===== src/rtl/fpcvt_pipe.sv =====
// -----------------------------------------------------------------------------
// fpcvt_pipe
//   Streaming two's-complement integer to small float converter.
//   Encoded value = (-1)^S * M * 2^E, word layout {S, E[EXP_W-1:0], M[MAN_W-1:0]}
//   (no hidden bit). Three register stages:
//     stage 1 : sign / magnitude (most-negative input clamps to max magnitude)
//     stage 2 : normalise (leading-one detect, extract M and the round bit)
//     stage 3 : round (half away from zero or truncate), renormalise, saturate
//   Each stage loads when it is empty or the next stage drains it this cycle,
//   giving one sample per cycle and full backpressure.
//
// Ports
//   clk        rising-edge clock
//   rst        asynchronous active-high reset
//   in_valid   input sample valid
//   in_ready   converter can accept a sample (combinational from out_ready)
//   in_data    IN_W-bit two's-complement sample
//   in_rnd     0 = round half away from zero, 1 = truncate (travels with sample)
//   out_valid  output word valid
//   out_ready  consumer accepts the word
//   out_data   {sign, exp, significand}
//   out_sat    word was saturated to the largest representable magnitude
// -----------------------------------------------------------------------------
module fpcvt_pipe #(
  parameter int IN_W  = 12,
  parameter int EXP_W = 3,
  parameter int MAN_W = 4
) (
  input  logic                     clk,
  input  logic                     rst,
  input  logic                     in_valid,
  output logic                     in_ready,
  input  logic [IN_W-1:0]          in_data,
  input  logic                     in_rnd,
  output logic                     out_valid,
  input  logic                     out_ready,
  output logic [EXP_W+MAN_W:0]     out_data,
  output logic                     out_sat
);

  localparam int MAG_W = IN_W - 1;
  localparam int P_W   = $clog2(MAG_W + 1);

  // ---------------------------------------------------------------------------
  // Handshake: a stage may load when it is empty or its content moves on.
  // ---------------------------------------------------------------------------
  logic v1, v2, v3;
  logic load1, load2, load3;

  assign load3    = !v3 || out_ready;
  assign load2    = !v2 || load3;
  assign load1    = !v1 || load2;
  assign in_ready = load1;
  assign out_valid = v3;

  // ---------------------------------------------------------------------------
  // Stage 1 combinational: sign and magnitude
  // ---------------------------------------------------------------------------
  logic             sign_c;
  logic [MAG_W-1:0] mag_c;

  assign sign_c = in_data[IN_W-1];

  // NOTE: every signal assigned in always_comb gets a default on entry so no
  // path leaves it unassigned; otherwise a latch is inferred.
  always_comb begin
    mag_c = in_data[MAG_W-1:0];
    if (sign_c) begin
      // Negating the most-negative value has no positive counterpart, so it
      // clamps to the largest magnitude instead of wrapping to zero.
      if (in_data[MAG_W-1:0] == '0) mag_c = '1;
      else                          mag_c = MAG_W'(-in_data);
    end
  end

  logic             s1, rnd1;
  logic [MAG_W-1:0] mag1;

  // ---------------------------------------------------------------------------
  // Stage 2 combinational: leading-one detect and field extraction
  // ---------------------------------------------------------------------------
  logic [P_W-1:0]   lead_c;   // index of the leading one in mag1
  logic [P_W-1:0]   shift_c;  // right shift that puts the leading one at M's MSB
  logic [EXP_W-1:0] exp_c;
  logic [MAN_W-1:0] man_c;
  logic             rbit_c;

  always_comb begin
    lead_c = '0;
    for (int i = 0; i < MAG_W; i++) begin
      if (mag1[i]) lead_c = P_W'(i);
    end
    shift_c = lead_c - P_W'(MAN_W - 1);
    if (int'(mag1) < (2 ** MAN_W)) begin
      // Small values fit unchanged with E = 0 and are exact.
      exp_c  = '0;
      man_c  = mag1[MAN_W-1:0];
      rbit_c = 1'b0;
    end else begin
      exp_c  = EXP_W'(shift_c);
      man_c  = MAN_W'(mag1 >> shift_c);
      rbit_c = mag1[shift_c - P_W'(1)];
    end
  end

  logic             s2, rnd2, rbit2;
  logic [EXP_W-1:0] exp2;
  logic [MAN_W-1:0] man2;

  // ---------------------------------------------------------------------------
  // Stage 3 combinational: round, renormalise on carry-out, saturate
  // ---------------------------------------------------------------------------
  logic [MAN_W:0]     man_sum_c;
  logic [EXP_W:0]     exp_ext_c;  // one spare bit catches exponent overflow
  logic [MAN_W-1:0]   man_fin_c;
  logic               sat_c;
  logic [EXP_W+MAN_W:0] word_c;

  always_comb begin
    man_sum_c = {1'b0, man2} + (MAN_W+1)'(!rnd2 && rbit2);
    exp_ext_c = {1'b0, exp2};
    man_fin_c = man_sum_c[MAN_W-1:0];
    if (man_sum_c[MAN_W]) begin
      // M rounded up to 2^MAN_W: halve it and bump the exponent.
      man_fin_c = {1'b1, {(MAN_W-1){1'b0}}};
      exp_ext_c = exp_ext_c + 1'b1;
    end
    sat_c  = exp_ext_c[EXP_W];
    word_c = sat_c ? {s2, {EXP_W{1'b1}}, {MAN_W{1'b1}}}
                   : {s2, exp_ext_c[EXP_W-1:0], man_fin_c};
  end

  // ---------------------------------------------------------------------------
  // Pipeline registers
  // ---------------------------------------------------------------------------
  // NOTE: sequential state uses non-blocking assignments so every register
  // samples pre-edge values and stage order inside the block does not matter.
  // NOTE: the data registers are reset as well as the valid bits; the pipeline
  // is small, and a defined out_data after reset is part of the interface.
  always_ff @(posedge clk or posedge rst) begin
    if (rst) begin
      v1       <= 1'b0;
      v2       <= 1'b0;
      v3       <= 1'b0;
      s1       <= 1'b0;
      rnd1     <= 1'b0;
      mag1     <= '0;
      s2       <= 1'b0;
      rnd2     <= 1'b0;
      rbit2    <= 1'b0;
      exp2     <= '0;
      man2     <= '0;
      out_data <= '0;
      out_sat  <= 1'b0;
    end else begin
      if (load1) begin
        v1 <= in_valid;
        if (in_valid) begin
          s1   <= sign_c;
          rnd1 <= in_rnd;
          mag1 <= mag_c;
        end
      end
      if (load2) begin
        v2 <= v1;
        if (v1) begin
          s2    <= s1;
          rnd2  <= rnd1;
          rbit2 <= rbit_c;
          exp2  <= exp_c;
          man2  <= man_c;
        end
      end
      if (load3) begin
        v3 <= v2;
        if (v2) begin
          out_data <= word_c;
          out_sat  <= sat_c;
        end
      end
    end
  end

endmodule


===== config.mk =====
export PLATFORM = asap7
export DESIGN_NAME = fpcvt_pipe
export DESIGN_NICKNAME = d
export VERILOG_FILES = /design/src/rtl/fpcvt_pipe.sv
export SDC_FILE = /design/constraint.sdc
export NUM_CORES = 1
export LEC_CHECK = 0
export BUFFER_PORTS_ARGS = -buffer_cell BUFx2_ASAP7_75t_R
export CAP_MARGIN = 10
export CORE_UTILIZATION = 50
export CORNER = TC
export DETAILED_ROUTE_END_ITERATION = 8
export PLACE_DENSITY_LB_ADDON = 0.25
export SETUP_SLACK_MARGIN = 5.0
export SLEW_MARGIN = 25
export SYNTH_ARGS = -nofsm -noshare
export SYNTH_HDL_FRONTEND = slang
export SYNTH_SLANG_ARGS = --single-unit

===== constraint.sdc =====
# times in ps, capacitances in fF
create_clock -name clk -period 300 [get_ports clk]
set_clock_uncertainty 15 [all_clocks]
set_input_delay 15 -clock clk [delete_from_list [all_inputs] [get_ports clk]]
set_output_delay 15 -clock clk [all_outputs]
set_load 3 [all_outputs]

# Word-level counts from Yosys, hierarchy flattened
# Index checks and enable logic that the tools add are counted.
[classes] mux=20 order_cmp=2 addsub=5 reduce_logical=12 shift=1
[op_table] operator="$mux W4" n=12
[op_table] operator="$mux W11" n=2
[op_table] operator="$logic_not A11 Y1" n=1
[op_table] operator="$lt A11 B5 Y1 const B" n=1
[op_table] operator="$neg A11 Y11" n=1
[op_table] operator="$shr A11 B4 Y4" n=1
[op_table] operator="$mux W7" n=1
[op_table] operator="$reduce_and A2 Y1" n=3
[op_table] operator="$add A4 B1 Y5" n=1
[op_table] operator="$lt A4 B5 Y1 const B" n=1
[op_table] operator="$add A3 B1 Y4 const B" n=1
[op_table] operator="$bmux W1 S4" n=1
[op_table] operator="$logic_not A1 Y1" n=4
[op_table] operator="$sub A4 B1 Y4 const B" n=1
[op_table] operator="$sub A4 B2 Y4 const B" n=1
[op_table] operator="$logic_or A1 B1 Y1" n=3
[op_table] operator="$mux W1" n=3
[op_table] operator="$mux W3" n=1
[op_table] operator="$logic_and A1 B1 Y1" n=1
[totals] regBits=35 elab_cells=53 inputBits=17 out_inout_bits=11

# Longest topological paths before layout
# Gate-level depths: netlist (run 1).
[logic_depth] depth_word=15 ltp_mapped=8 depth_no_buf=6

# Least setup slack after synthesis (run 1)
# OpenSTA, ideal clock, no wires.
[synth_timing] path_kind="register -> register" start="register mag1[7]" end="register man2[2]" setup_ps=28.2 path_buffers=1 arrival_time_ps=270.7 path_stages_with_launch=8 path_slack_ps=-13.9 cell_sequence="DFFASRHQNx1 -> BUFx2 -> AND4x1 -> NOR2x2 -> OA21x2 -> OR4x1 -> OA211x2 -> OAI22x1"
[synth_between] elab_chain_cells=7 word_cells_on_any_way=8 cone_classes="1 x add/sub; 1 x order compare; 1 x shift; 5 x mux"
[synth_rtl] item="from (decl)" line="77" text="logic [MAG_W-1:0] mag1;"
[synth_rtl] item="from (signal assigned)" line="161" text="mag1 <= mag_c;"
[synth_rtl] item="$mux W4 (4 in series)" line="91" text="if (mag1[i]) lead_c = P_W'(i);"
[synth_rtl] item="$sub A4 B2 Y4" line="93" text="shift_c = lead_c - P_W'(MAN_W - 1);"
[synth_rtl] item="$shr A11 B4 Y4" line="101" text="man_c = MAN_W'(mag1 >> shift_c);"
[synth_rtl] item="$mux W4 *" line="94" text="if (int'(mag1) < (2 ** MAN_W)) begin"
[synth_rtl] item="to (signal assigned)" line="171" text="man2 <= man_c;"
[synth_rtl] item="to (decl)" line="108" text="logic [MAN_W-1:0] man2;"
# Mark *: on every way between the ends. The rest lies on a longest branch, timed or not.
# A chain may end at the register's enable or synchronous reset.

# Worst setup path in the final report (run 1)
[layout_timing] start="register mag1[8]" end="register man2[2]"
[layout_between] elab_chain_cells=6 word_cells_on_any_way=7 cone_classes="1 x add/sub; 1 x order compare; 1 x shift; 4 x mux"
[layout_rtl] item="$mux W4 (3 in series)" line="91"
[layout_rtl] item="$sub A4 B2 Y4" line="93"
[layout_rtl] item="$shr A11 B4 Y4" line="101"
[layout_rtl] item="$mux W4 *" line="94"
# Marked as above.

==> flow_summary_export.csv, run 1 <==
group,metric,value,unit
job,drv_cap,0,
yosys,ys_async_sr_fraction,1.00,
timing,slew_headroom,0.673,
status,status,"finished, final reports clean",
grt,grt_start_max_net_pins,36,
timing,fin_hold_ws,3.29,ps
timing,fmax,3380,MHz
layout,final_cell_area,47.0,sq um
worst_setup_path,cp.required,319,ps
layout,drive_gt1_frac,0.488,
routing,drt_iter0_markers,65,
timing,setup_viol,0,
routing,routedWlPerCell,1.50,um
die,design.portCount,28,
timing,tightestPinTransition,105,ps
grt,grt_overflow_total,0,
clocking,htreeDepth,2,
routing,wl,672,um
yosys,synth-seq-cells,35,
layout,area_growth,32.1,%
layout,diodes,0,
worst_setup_path,endpoint_kind,"register",
grt,grt_pass1_wl,1.14,mm
die,initial_core_util,0.525,
worst_setup_path,r2r_setup_slack,4,ps
placed_design,postPlaceCellArea,42.5,sq um
clocking,clk_pin_slew,35,ps
grt,grt_usage,0.0793,
grt,grt_pass1_vias,2609,
timing,worst_slack,3.81,ps
grt,use_m4,0.0259,
layout,post-route-util,0.693,
clocking,clk_path_buf_depth,2,
layout,instances_no_fill,449,
worst_setup_path,crit_family,"compound AO/OA/AOI/OAI gates",
die,die_x,10.4,um
power_and_ir_drop,vdd_drop_max,2.60,mV
timing,finalHoldViolations,0,
worst_setup_path,crit_fanout,6,
placed_design,place_congestion,0.521,
power_and_ir_drop,p_leak,34.8,nW
yosys,synth_flop_cell,"DFFASRHQNx1",
worst_setup_path,cp_slowest_cell,"DFFASRHQNx1",
worst_setup_path,cp_cell_sequence,"BUFx6f -> OA21x2 -> OA211x2 -> AO21x1 -> OA211x2 -> OAI22x1",
timing,fin_crit_sh,0.987,
yosys,yosysSeqAreaShare,0.373,
placed_design,dp_hpwl,502,um
die,die_area,109,sq um
clocking,cts-root-buf,"BUFx2",
timing,rsz0062_at_grt,"yes",
yosys,syn-instance-count,256,
die,placementRows,30,
worst_setup_path,path_class,"reg2reg",
yosys,netlist_area,35.6,sq um
die,coreArea,67.8,sq um
worst_setup_path,crit_top_cell,"OA211x2",
worst_setup_path,crit_path_start_kind,"register",
yosys,ys_types,40,
clocking,numCtsBuffers,5,
placed_design,placed_cells,395,
power_and_ir_drop,finalPower,554,uW
timing,min_period,296,ps
die,dieHeight,10.4,um
yosys,yosysWarnings,1,
grt,grtUsagem3,0.182,
min_path,hold_path.class,"in2reg",
grt,busiest_layer,"M3",
worst_setup_path,slowest_delay,90,ps
routing,drc,0,
power_and_ir_drop,power.density,11800,mW/mm^2
layout,final_nets,405,
worst_setup_path,arrival,315,ps
routing,vias,2767,
clocking,cts_sinks,35,
routing,vias_per_cell,6.16,
worst_setup_path,critical_path_buf_inv_count,1,
timing,fin_setup_tns,0,ps
placed_design,dpl_worst_slack,0.754,ps
placed_design,numPortBuffers,27,
routing,dr.pass1.iters,2,
yosys,syn_avg_cell_area,0.139,sq um
grt,grtUsagem2,0.156,
timing,slew_viol_final,0,
routing,ant_nets,0,
clocking,clock_latency,55,ps
clocking,cts_tree,"done",
==> final timing paths <==
kind | to | from | depth (start not counted)
max in group asynchronous | out_data[0] | rst | 5
min reg2reg | out_data[3] | out_data[3] | 1
min in group asynchronous | rnd1 | rst | 5
max reg2reg | man2[2] | mag1[8] | 6
max | man2[2] | mag1[8] | 6
min | mag1[10] | in_data[10] | 5
==> Yosys cell counts, drive strengths merged (2+ instances only) <==
| master | count | area (sq um) |
|---|---|---|
| BUF | 17 | 1.63 |
| NAND2 | 15 | 1.43 |
| XNOR2 | 9 | 1.44 |
| AND4 | 2 | 0.204 |
| OR3 | 13 | 1.14 |
| OR2 | 7 | 0.612 |
| AO21 | 11 | 0.962 |
| AOI21 | 9 | 1.05 |
| AOI22 | 10 | 1.46 |
| OAI22 | 3 | 0.437 |
| AOI211 | 2 | 0.350 |
| INV | 28 | 1.25 |
| OR5 | 5 | 0.583 |
| NOR2 | 8 | 0.758 |
| AND2 | 14 | 1.22 |
| OAI21 | 11 | 1.28 |
| AND3 | 10 | 0.889 |
| OA21 | 17 | 1.74 |
| OA211 | 14 | 1.63 |
| DFFASRHQN | 35 | 13.3 |
| OR4 | 5 | 0.510 |
==> placed cells by master (no fill, tap or decap), drive strengths merged, types with 2 or more instances in the layout <==
master / count
AND2: 14
AND3: 10
AND4: 2
AO21: 11
AOI21: 9
AOI211: 2
AOI22: 10
BUF: 114
DFFASRHQN: 35
INV: 30
NAND2: 15
NOR2: 8
OA21: 17
OA211: 14
OAI21: 11
OAI22: 3
OR2: 7
OR3: 13
OR4: 5
OR5: 5
TIEHI: 35
XNOR2: 9
==> logic make-up (layout without fill, tap and decap cells) <==
group	after synthesis	after routing	share of synthesized area
flops	35	35	0.373
simple gates	81	81	0.216
other cells	1	35	0.00123
buf+inv	45	144	0.0811
xor+xnor	10	10	0.0451
compound gates	84	84	0.284
==> worst reg2reg max path, delay by kind of cell (launching register included) <==
family / cells / stage delay, ps
compound gates: 5 / 138
buf+inv: 1 / 33
flops: 1 / 90
==> registers in the layout (all words and copies together) (netlist names) <==
signal and flops:
mag1 11, out_sat 1, exp2 3, rnd1 1, v2 1, man2 4
s2 1, v1 1, rbit2 1, rnd2 1, out_data 8, out_valid 1
s1 1
==> power breakdown <==
group          switching [mW]  leakage (nW)  internal (mW)
Clock                  0.0508         0.853         0.0344
Combinational           0.134          27.4          0.144
Sequential             0.0242          6.54          0.167
==> cell type report <==
cell class              count  area [sq um]
clock buffers               6         0.569
tie cells                  35          1.53
repair buffers            108          8.70
well taps                  60          1.75
clock inverters             2         0.175
flip-flops and latches     35          13.3
multi-input cells         175          19.7
inverters                  28          1.25
fillers                   336          20.8
==> timing repair <==
item                                   in CTS  in global routing
cloned                                      0                  0
endpoints found under the hold margin      52                  0
pin swaps                                   2                  9
setup buffers                               5                  5
hold buffers                               36                  0
setup endpoints to repair                   4                  6
resized for setup                           1                  1
==> routing by layer <==
| layer | vias to the layer above | wire length (um) |
|---|---|---|
| M1 | 1126 | - |
| M2 | 1526 | 230 |
| M3 | 103 | 379 |
| M4 | 12 | 49 |
| M5 | 0 | 13 |
| M6 | 0 | 0 |
| M7 | - | 0 |
No activity file was read; power rests on OpenSTA's default activity.
==> run 2, diff against run 1 <==
--- a/config.mk
+++ b/config.mk
@@ -11,6 +11,7 @@
 export CORNER = TC
 export DETAILED_ROUTE_END_ITERATION = 8
 export PLACE_DENSITY_LB_ADDON = 0.25
+export REMOVE_ABC_BUFFERS = 1
 export SETUP_SLACK_MARGIN = 5.0
 export SLEW_MARGIN = 25
 export SYNTH_ARGS = -nofsm -noshare
==> flow_summary_export.csv, run 2 (synthesis gave the netlist of run 1 again) <==
group,metric,value,unit
worst_setup_path,crit_path_start,"mag1[5]",
power_and_ir_drop,clkPwrFrac,0.165,
layout,n_fill_cell,351,
die,die_x,10.4,um
power_and_ir_drop,comb_power_share,0.490,
power_and_ir_drop,p_int,350,uW
min_path,min_from,"in_data[10]",
clocking,cts-root-buf,"BUFx2",
placed_design,place_congestion,0.533,
timing,min_period,295,ps
worst_setup_path,crit_fanout,5,
die,design.portCount,28,
grt,grt_usage,0.0746,
power_and_ir_drop,power.net_switching,202,uW
timing,fin_hold_ws,3.08,ps
routing,wl,646,um
layout,area_growth,30.9,%
worst_setup_path,r2r_setup_slack,5,ps
power_and_ir_drop,power.density,11900,mW/mm^2
die,initial_core_util,0.525,
grt,grt_overflow_total,0,
worst_setup_path,endpoint_kind,"register",
routing,vias_per_cell,6.19,
clocking,htreeDepth,2,
placed_design,numPortBuffers,27,
routing,vias,2749,
die,die_area,109,sq um
routing,ant_nets,0,
worst_setup_path,r2r_end,"man2[0]",
layout,largest_reg_flops,11,
placed_design,dp_hpwl,486,um
worst_setup_path,rr_startpoint,"mag1[5]",
routing,drt_iter0_markers,45,
worst_setup_path,crit_path_start_kind,"register",
power_and_ir_drop,finalPower,552,uW
grt,grt_pass1_wl,1.08,mm
die,dieHeight,10.4,um
clocking,clock_latency,53,ps
layout,diodes,0,
status,status,"finished, final reports clean",
power_and_ir_drop,vdd_drop_max,3.14,mV
layout,mostFrequentLayoutCells,"BUFx2, BUFx3, DFFASRHQNx1, TIEHIx1, INVx1",
layout,drive_gt1_frac,0.487,
die,coreArea,67.8,sq um
timing,slew_headroom,0.678,
clocking,clk_pin_slew,33,ps
power_and_ir_drop,p_leak,34.2,nW
timing,finalHoldViolations,0,
layout,layout.cells.most_common,"BUFx2",
layout,final_nets,400,
routing,dr.pass1.iters,4,
timing,slew_viol_final,0,
timing,rsz0062_at_grt,"yes",
timing,tightestPinTransition,103,ps
clocking,clk_path_buf_depth,2,
die,placementRows,30,
min_path,hold_path.class,"in2reg",
worst_setup_path,reg2reg_depth,6,
timing,setup_viol,0,
timing,fin_crit_sh,0.983,
timing,fmax,3390,MHz
grt,grt_start_max_net_pins,36,
layout,regMostFlops,"mag1",
clocking,cts_tree,"done",
worst_setup_path,cp-endpoint,"man2[0]",
layout,reg_top3,"mag1 (11), out_data (8), man2 (4)",
power_and_ir_drop,power_frac_seq,0.345,
worst_setup_path,arrival,315,ps
clocking,numCtsBuffers,5,
layout,multiInputGateArea,19.7,sq um
grt,grt_pass1_vias,2516,
power_and_ir_drop,swShare,0.365,
worst_setup_path,cp.required,320,ps
routing,routedWlPerCell,1.45,um
routing,drc,0,
clocking,cts_sinks,35,
worst_setup_path,path_class,"reg2reg",
layout,regArea,13.3,sq um
job,drv_cap,0,
==> run 2: layout make-up <==
class / count / share of cell area
multi-input cells: 175 / 0.422
flip-flops and latches: 35 / 0.285
repair buffers: 103 / 0.177
well taps: 60 / 0.0376
tie cells: 35 / 0.0329
inverters: 28 / 0.0272
clock buffers: 7 / 0.0160
clock inverters: 1 / 0.00157
==> run 2: critical path, cell delays in order, from the launching register on <==
cell	delay, ps
DFFASRHQNx1	81
AND4x2	50
NOR2x2	16
BUFx6f	20
OR5x1	44
OA211x2	37
AOI21x1	13
==> run 2: per-stage QoR <==
stage | TNS (ps) | utilization | std cells | instance area [sq um] | worst slack, ps
floorplan | -46.7 | - | 273 | 35.4 | -16.1
global placement | 0 | 0.618 | 390 | 41.9 | 5.92
detailed placement | 0 | 0.618 | 390 | 41.9 | 1.72
CTS | 0 | 0.678 | 439 | 46.0 | 5.07
global route | 0 | 0.687 | 444 | 46.6 | 1.04
finish | 0 | 0.687 | 444 | 46.6 | 5.11
==> run 2: worst min path at each step <==
stage | slack (ps) | to | cells after the start
2_1_floorplan | -3 | out_valid | 1
3_3_place_gp | 19 | out_valid | 2
3_5_place_dp | 19 | out_valid | 2
4_1_cts | 2 | mag1[10] | 5
5_1_grt | 2 | mag1[10] | 5
6_report | 3 | mag1[10] | 5
==> run 2: timing repair <==
item / CTS / global route
pin swaps: 1 / 4
setup buffers: 4 / 6
setup endpoints to repair: 3 / 9
gates resized for setup: 3 / 4
cloned: 0 / 0
endpoints found under the hold margin: 51 / 0
hold buffers: 37 / 0
==> run 2: power groups by stage <==
| stage | Clock, mW | Combinational [mW] | Sequential [mW] |
|---|---|---|---|
| after floorplan | 0 | 0.168 | 0.207 |
| after global placement | 0 | 0.246 | 0.196 |
| after detailed placement | 0 | 0.248 | 0.196 |
| after CTS | 0.0918 | 0.264 | 0.191 |
| after global routing | 0.0960 | 0.282 | 0.193 |
| final | 0.0908 | 0.271 | 0.191 |
==> run 2: per-layer routing <==
layer	vias to the layer above	wire [um]	part of all wire	GRT usage
M6	0	0	0	0
M7	-	0	0	0
M3	105	364	0.56	0.176
M5	0	12	0.019	0.0181
M4	14	45	0.070	0.0262
M1	1117	-	-	-
M2	1513	223	0.35	0.138
==> run 3, diff against run 2 <==
--- a/config.mk
+++ b/config.mk
@@ -10,7 +10,9 @@
 export CORE_UTILIZATION = 50
 export CORNER = TC
 export DETAILED_ROUTE_END_ITERATION = 8
+export HOLD_SLACK_MARGIN = 5.0
 export PLACE_DENSITY_LB_ADDON = 0.25
+export RECOVER_POWER = 100
 export REMOVE_ABC_BUFFERS = 1
 export SETUP_SLACK_MARGIN = 5.0
 export SLEW_MARGIN = 25
==> flow_summary_export.csv, run 3 (synthesis gave the netlist of run 1 again) <==
group,metric,value,unit
status,status,"finished, final reports clean",
worst_setup_path,cp_slowest_cell,"DFFASRHQNx1",
placed_design,postPlaceCellArea,41.9,sq um
placed_design,placed_cells,390,
layout,final_nets,402,
worst_setup_path,cp_cell_sequence,"INVx1 -> OA21x2 -> AO21x1 -> AND2x2 -> AO211x2 -> OA211x2",
layout,instances_no_fill,446,
die,initial_core_util,0.525,
clocking,clock_latency,53,ps
routing,vias_per_cell,6.16,
layout,reg_top3,"mag1 (11), out_data (8), man2 (4)",
layout,layout.cells.most_common,"BUFx2",
layout,final_cell_area,46.5,sq um
timing,min_period,295,ps
placed_design,numPortBuffers,27,
timing,finalHoldViolations,0,
layout,drive_gt1_frac,0.487,
layout,n_fill_cell,357,
routing,ant_nets,0,
timing,rsz0062_at_grt,"yes",
routing,dr.pass1.iters,4,
layout,mostFrequentLayoutCells,"BUFx2, DFFASRHQNx1, TIEHIx1",
clocking,cts_sinks,35,
worst_setup_path,cp.required,322,ps
grt,grt_usage,0.0751,
worst_setup_path,critical_path_buf_inv_count,1,
layout,post-route-util,0.686,
layout,regMostFlops,"mag1",
die,die_x,10.4,um
placed_design,dp_hpwl,486,um
die,design.portCount,28,
routing,vias,2747,
die,die_area,109,sq um
timing,tightestPinTransition,148,ps
timing,slew_viol_final,0,
worst_setup_path,crit_path_start_kind,"register",
routing,drt_iter0_markers,42,
job,drv_cap,0,
min_path,hold_path.class,"in2reg",
clocking,numCtsBuffers,5,
routing,routedWlPerCell,1.45,um
grt,grt_start_max_net_pins,36,
routing,wl,647,um
timing,slew_headroom,0.537,
timing,fmax,3390,MHz
worst_setup_path,path_class,"reg2reg",
worst_setup_path,crit_family,"compound AO/OA/AOI/OAI gates",
die,coreArea,67.8,sq um
layout,area_growth,30.7,%
placed_design,place_congestion,0.533,
routing,drc,0,
worst_setup_path,crit_fanout,6,
worst_setup_path,slowest_delay,83,ps
clocking,cts_tree,"done",
grt,grt_pass1_vias,2547,
clocking,clk_pin_slew,33,ps
timing,fin_crit_sh,0.983,
layout,diodes,0,
power_and_ir_drop,finalPower,550,uW
clocking,cts-root-buf,"BUFx2",
worst_setup_path,endpoint_kind,"register",
power_and_ir_drop,power.density,11800,mW/mm^2
die,placementRows,30,
worst_setup_path,arrival,317,ps
power_and_ir_drop,vdd_drop_max,3.12,mV
timing,setup_viol,0,
die,dieHeight,10.4,um
grt,grt_overflow_total,0,
grt,grt_pass1_wl,1.09,mm
power_and_ir_drop,p_leak,33.8,nW
clocking,htreeDepth,2,
layout,largest_reg_flops,11,
clocking,clk_path_buf_depth,2,
==> run 3: changes by cell type in the layout (fill, tap and decap cells not counted) <==
cell / change
BUFx2: +8
BUFx3: -5
AND2x2: +1
AND2x4: -1
AND3x1: +1
AND3x2: -1
BUFx6f: -1
==> run 3: path summary, 6_finish.rpt <==
| kind | startpoint | to | slack, ps | cells after the start |
|---|---|---|---|---|
| worst min-delay path | in_data[3] | mag1[3] | 8 | 5 |
| worst max register to register | mag1[5] | rbit2 | 5 | 6 |
| max in group asynchronous | rst | s2 | 210 | 5 |
| worst min register to register | out_data[3] | out_data[3] | 40 | 1 |
| worst max-delay path | mag1[5] | rbit2 | 5 | 6 |
| min in group asynchronous | rst | v2 | 25 | 5 |
==> run 3: final cells by class <==
cell class / count / area [sq um] / share of cell area
Timing Repair Buffer: 105 / 8.25 / 0.178
Inverter: 28 / 1.27 / 0.0273
Clock inverter: 1 / 0.0729 / 0.00157
Sequential cell: 35 / 13.3 / 0.285
Clock buffer: 7 / 0.744 / 0.0160
Multi-Input combinational cell: 175 / 19.6 / 0.422
Tap cell: 60 / 1.75 / 0.0376
Tie cell: 35 / 1.53 / 0.0329
==> run 3: timing repair <==
action | 4_1_cts | 5_1_grt
setup buffers | 4 | 6
hold buffers | 39 | 0
pin swaps | 1 | 4
hold endpoints to repair | 52 | 0
setup endpoints to repair | 3 | 9
resized for setup | 3 | 4
==> run 3: tightest hold or removal path, delay by kind of cell <==
kind | cells | cell delay [ps]
compound gates | 1 | 10
xor+xnor | 1 | 22
buf+inv | 3 | 49
==> run 3: stage by stage <==
step / setup TNS, ps / setup slack, ps / hold WS (ps)
after global placement: 0 / 5.92 / 18.8
after CTS: 0 / 5.07 / 6.10
after global routing: 0 / 0.906 / 6.01
after detailed placement: 0 / 1.72 / 18.9
after floorplan: -46.7 / -16.1 / -3.23
final: 0 / 5.17 / 7.94
==> run 3: metal layers <==
| metal | up-vias | wire, um | part of all wire | track usage |
|---|---|---|---|---|
| M7 | - | 0 | 0 | 0 |
| M6 | 0 | 0 | 0 | 0 |
| M5 | 0 | 15 | 0.023 | 0.0200 |
| M4 | 14 | 47 | 0.073 | 0.0262 |
| M3 | 100 | 364 | 0.56 | 0.177 |
| M2 | 1512 | 220 | 0.34 | 0.138 |
| M1 | 1121 | - | - | - |
==> run 3: power by group <==
group	internal [mW]	switching (mW)	total [mW]
sequential	0.167	0.0230	0.191
clock	0.0433	0.0476	0.0910
combinational	0.138	0.131	0.268
total	0.348	0.201	0.550
